==> config.mk <==
export PLATFORM = ihp-sg13g2
export DESIGN_NAME = fpadd_arbiter
export DESIGN_NICKNAME = d
export VERILOG_FILES = /design/src/rtl/fpadd_arbiter.sv
export SDC_FILE = /design/constraint.sdc
export NUM_CORES = 1
export LEC_CHECK = 0
export ABC_AREA = 1
export BUFFER_PORTS_ARGS = -buffer_cell sg13g2_buf_4
export CAP_MARGIN = 20
export CORE_ASPECT_RATIO = 0.8
export CORE_UTILIZATION = 48
export CTS_CLUSTER_SIZE = 7
export DETAILED_ROUTE_END_ITERATION = 16
export GPL_TIMING_DRIVEN = 0
export PLACE_DENSITY_LB_ADDON = 0.2
export SYNTH_ARGS = -nofsm -noshare
export SYNTH_HDL_FRONTEND = slang
export SYNTH_SLANG_ARGS = --single-unit
==> constraint.sdc <==
create_clock -name clk -period 4.9 [get_ports clk]
set_input_delay 0.245 -clock clk [delete_from_list [all_inputs] [get_ports clk]]
set_output_delay 0.245 -clock clk [all_outputs]
set_load 0.02 [all_outputs]
==> src/rtl/fpadd_arbiter.sv <==
// Round-robin arbiter sharing one pipelined double-precision adder between two
// requesters. It applies a per-requester credit limit and returns each result to its requester using a tag.
module fpadd_arbiter #(
  parameter int LATENCY = 3,
  parameter int MAX_OUT = 4
) (
  input  logic        clk,
  input  logic        rst,
  input  logic        in0_valid,
  input  logic [63:0] in0_a,
  input  logic [63:0] in0_b,
  input  logic        in1_valid,
  input  logic [63:0] in1_a,
  input  logic [63:0] in1_b,
  output logic        in0_ready,
  output logic        in1_ready,
  output logic [63:0] add_a,
  output logic [63:0] add_b,
  input  logic [63:0] add_sum,
  output logic        out0_valid,
  output logic        out1_valid,
  output logic [63:0] out0_sum,
  output logic [63:0] out1_sum,
  output logic        busy,
  output logic [15:0] issue_count
);

  localparam logic [3:0] MAX_CNT = 4'(MAX_OUT);

  logic [3:0]       out_cnt0;
  logic [3:0]       out_cnt1;
  logic             last_grant;
  logic             elig0;
  logic             elig1;
  logic             xfer0;
  logic             xfer1;
  logic             xfer;
  logic [LATENCY:0] tag_valid;
  logic [LATENCY:0] tag_id;
  logic             ret_valid;
  logic             ret_id;

  assign elig0 = in0_valid && (out_cnt0 < MAX_CNT);
  assign elig1 = in1_valid && (out_cnt1 < MAX_CNT);

  // last_grant=1 means requester 1 won most recently, so requester 0 wins the next tie
  always_comb begin
    in0_ready = 1'b0;
    in1_ready = 1'b0;
    if (!rst) begin
      if (elig0 && elig1) begin
        in0_ready = last_grant;
        in1_ready = !last_grant;
      end else begin
        in0_ready = elig0;
        in1_ready = elig1;
      end
    end
  end

  assign xfer0 = in0_valid && in0_ready;
  assign xfer1 = in1_valid && in1_ready;
  assign xfer  = xfer0 || xfer1;

  always_ff @(posedge clk or posedge rst) begin
    if (rst) begin
      last_grant  <= 1'b1;
      add_a       <= 64'd0;
      add_b       <= 64'd0;
      issue_count <= 16'd0;
    end else begin
      if (xfer0) begin
        last_grant <= 1'b0;
        add_a      <= in0_a;
        add_b      <= in0_b;
      end else if (xfer1) begin
        last_grant <= 1'b1;
        add_a      <= in1_a;
        add_b      <= in1_b;
      end
      issue_count <= issue_count + 16'(xfer);
    end
  end

  // Tag stage LATENCY lines up with add_sum carrying that operation's result
  always_ff @(posedge clk or posedge rst) begin
    if (rst) begin
      tag_valid <= '0;
      tag_id    <= '0;
    end else begin
      tag_valid[0] <= xfer;
      tag_id[0]    <= xfer1;
      for (int i = 1; i <= LATENCY; i++) begin
        tag_valid[i] <= tag_valid[i-1];
        tag_id[i]    <= tag_id[i-1];
      end
    end
  end

  assign ret_valid = tag_valid[LATENCY];
  assign ret_id    = tag_id[LATENCY];
  assign busy      = |tag_valid;

  always_ff @(posedge clk or posedge rst) begin
    if (rst) begin
      out0_valid <= 1'b0;
      out1_valid <= 1'b0;
      out0_sum   <= 64'd0;
      out1_sum   <= 64'd0;
    end else begin
      out0_valid <= ret_valid && !ret_id;
      out1_valid <= ret_valid && ret_id;
      if (ret_valid && !ret_id) out0_sum <= add_sum;
      if (ret_valid && ret_id)  out1_sum <= add_sum;
    end
  end

  // A credit is released by the edge that sees out_valid, so a full requester regains ready one cycle after its pulse
  always_ff @(posedge clk or posedge rst) begin
    if (rst) begin
      out_cnt0 <= 4'd0;
      out_cnt1 <= 4'd0;
    end else begin
      case ({xfer0, out0_valid})
        2'b10:   out_cnt0 <= out_cnt0 + 4'd1;
        2'b01:   out_cnt0 <= out_cnt0 - 4'd1;
        default: out_cnt0 <= out_cnt0;
      endcase
      case ({xfer1, out1_valid})
        2'b10:   out_cnt1 <= out_cnt1 + 4'd1;
        2'b01:   out_cnt1 <= out_cnt1 - 4'd1;
        default: out_cnt1 <= out_cnt1;
      endcase
    end
  end

endmodule

==> reports/metrics.yaml <==
status: "complete, no violations"
cts-htree-levels: 3
drive_gt1_share_pct: 32.81
numCtsBuffers: 51
min_period_ps: 2420
place_hpwl_um: 61500
routed_via_density: 6.128
grt_max_degree: 9
path_clk_slew_ps: 20
grt_antenna_before_repair: 0
pwr-share-comb_pct: 3.7
metal2Wirelength_um: 36300
dp_slack_ps: 2212
die_h_um: 226.8
tightest_slew_ps: 270.7
place_area_um2: 31770
grt_pass1_wl_um: 105300
drt_wl_total_um: 73440
yosysSeqAreaShare_pct: 64.61
drtPass1Iterations: 5
fmax_mhz: 413.2
required_ps: 4660
overflow: 0
yosys_warnings: 1
cp_data_arrival_time_ps: 2180
io_buffers: 600
die_area_um2: 62300
cts-root-buf: "buf_8"
p_switching_uw: 817.4
gp_congestion: 0.6794
power_leakage_uw: 1.029
setup_ws_ps: 2480
core_um2: 45180
clock-sinks: 291
drc: 0
drv_cap: 0
cts_setup_buffers: 0
avgSynthCellArea_um2: 17.83
wl_metal4_um: 3600
period_share_pct: 49.39
synth.distinct_cells: 23
die_w_um: 274.7
min_path_type: "in -> reg"
internal_power_uw: 4684
drv_slew: 0
ir_drop_v: 0.004680
clk_latency_ps: 320
syn-num-nets: 1562
syn-cell-area_um2: 22070
dr_wl_metal3_um: 33550
grt.total_usage_pct: 15.06
start_kind: "input pin"
synth_cells: 1238
vias: 12460
start_util_pct: 48.85
finalSetupViolations: 0
grt_pass1_vias: 12620
diodes: 0
wl_per_cell_um: 36.12
finalHoldViolations: 0
cellPowerDensity_nw_per_um2: 161.0
final_cell_mix: "buf_4, dfrbpq_1, buf_1, nand2_1, inv_1"
clock_path_buffers: 3
ys_seq_elements: 291
critical_path_class: "in -> out"
drv_fanout: 0
fin_util_pct: 75.67
final_area_um2: 34190
row_count: 50
tns_ps: 0
drt_iter0_drc: 1007
power_frac_seq_pct: 54.3
cp-end-kind: "primary output"
tritoncts: "built"
slew_headroom_pct: 89.20
fin_nets: 2352
final_common_cell: "buf_4"
finalClockSkew_ps: 10.96
ant_nets: 0
io_pins: 601
ctsHoldBuffers: 0
rsz0062_at_grt: "false"
tap-cell-count: 0
switching_share_pct: 14.86
post_cts_resized: 0
syn2layout_area_growth_pct: 54.90
p_clk_share_pct: 42.0
whs_ps: 93.21
critPathMaxFanout: 8
-- power groups by stage --
| stage | clock (uW) | sequential, uW | combinational [uW] |
|---|---|---|---|
| 6_report | 2310 | 2990 | 203 |
| 5_1_grt | 2390 | 2990 | 215 |
| 4_1_cts | 2310 | 2990 | 202 |
| 3_5_place_dp | 0 | 3010 | 201 |
| 3_3_place_gp | 0 | 3040 | 185 |
| 2_1_floorplan | 0 | 3030 | 36.2 |
-- state kept, by name (all words and copies together), names as in the netlist --
name	cells
add_a	64
add_b	64
issue_count	16
last_grant	1
out0_sum	64
out0_valid	1
out1_sum	64
out1_valid	1
out_cnt0	4
out_cnt1	4
tag_id	4
tag_valid	4
-- through the flow --
| stage | instances | power, uW |
|---|---|---|
| 6_report | 2033 | 5503 |
| 5_1_grt | 2033 | 5593 |
| 4_1_cts | 2033 | 5500 |
| 3_5_place_dp | 1975 | 3213 |
| 3_3_place_gp | 1838 | 3226 |
| 2_1_floorplan | 1238 | 3067 |
-- synthesized netlist by cell type --
cell	number	share of area (%)
nor3_2	3	0.22
nand2_2	1	0.049
nor2_2	2	0.099
buf_1	86	2.8
dfrbpq_1	291	65
nand2_1	201	6.6
nor2b_1	7	0.29
buf_8	1	0.11
or4_1	1	0.066
a22oi_1	130	6.4
o21ai_1	71	2.9
a21o_1	1	0.058
xnor2_1	11	0.72
inv_1	139	3.4
and2_1	1	0.041
xor2_1	6	0.39
or2_1	1	0.041
nor2_1	74	2.4
inv_2	1	0.033
buf_2	1	0.041
nand3_1	83	3.4
nand4_1	2	0.099
a21oi_1	124	5.1
-- kinds of logic after synthesis --
logic type / after synthesis / synth area share, %
AO/OA/AOI/OAI: 326 / 14.47
XOR/XNOR: 17 / 1.118
buffers and inverters: 228 / 6.439
flip-flops: 291 / 64.61
AND/OR/NAND/NOR: 376 / 13.36
-- critical path: stages --
cell and delay [ps]:
buf_4 60, inv_2 20, buf_1 150, buf_1 190
buf_1 210, nand3_1 160, nor2b_1 80, buf_1 120
buf_1 140, buf_1 270, buf_1 170, buf_1 190
buf_4 170
-- metal layers --
| layer | track usage [%] | part of all wire (%) |
|---|---|---|
| Metal5 | 0 | 0 |
| Metal2 | 36.76 | 49 |
| Metal3 | 24.42 | 46 |
| Metal4 | 0.4177 | 4.9 |
-- cell type report --
cell class | instances | area (um2)
fillers | 1832 | 10990
multi-input cells | 719 | 6392
flip-flops and latches | 291 | 14260
repair buffers | 737 | 9703
plain buffers | 88 | 656.8
clock buffers | 58 | 2413
inverters | 140 | 763.9
-- path summary, 6_finish.rpt --
| kind | start | end | slack (ps) | depth (start not counted) |
|---|---|---|---|---|
| worst max register to register | out_cnt1[3]$_DFFE_PP0P_ | issue_count[15]$_DFF_PP0_ | 2910 | 14 |
| worst min register to register | tag_id[1]$_DFF_PP0_ | tag_id[2]$_DFF_PP0_ | 180 | 0 |
| worst min-delay path | in1_a[12] | add_a[12]$_DFFE_PP0P_ | 90 | 3 |
| worst max-delay path | rst | in0_ready | 2480 | 13 |
| min in group asynchronous | rst | add_b[60]$_DFFE_PP0P_ | 440 | 4 |
| max in group asynchronous | rst | add_b[35]$_DFFE_PP0P_ | 3570 | 7 |
(Power assumes the default switching activity.)
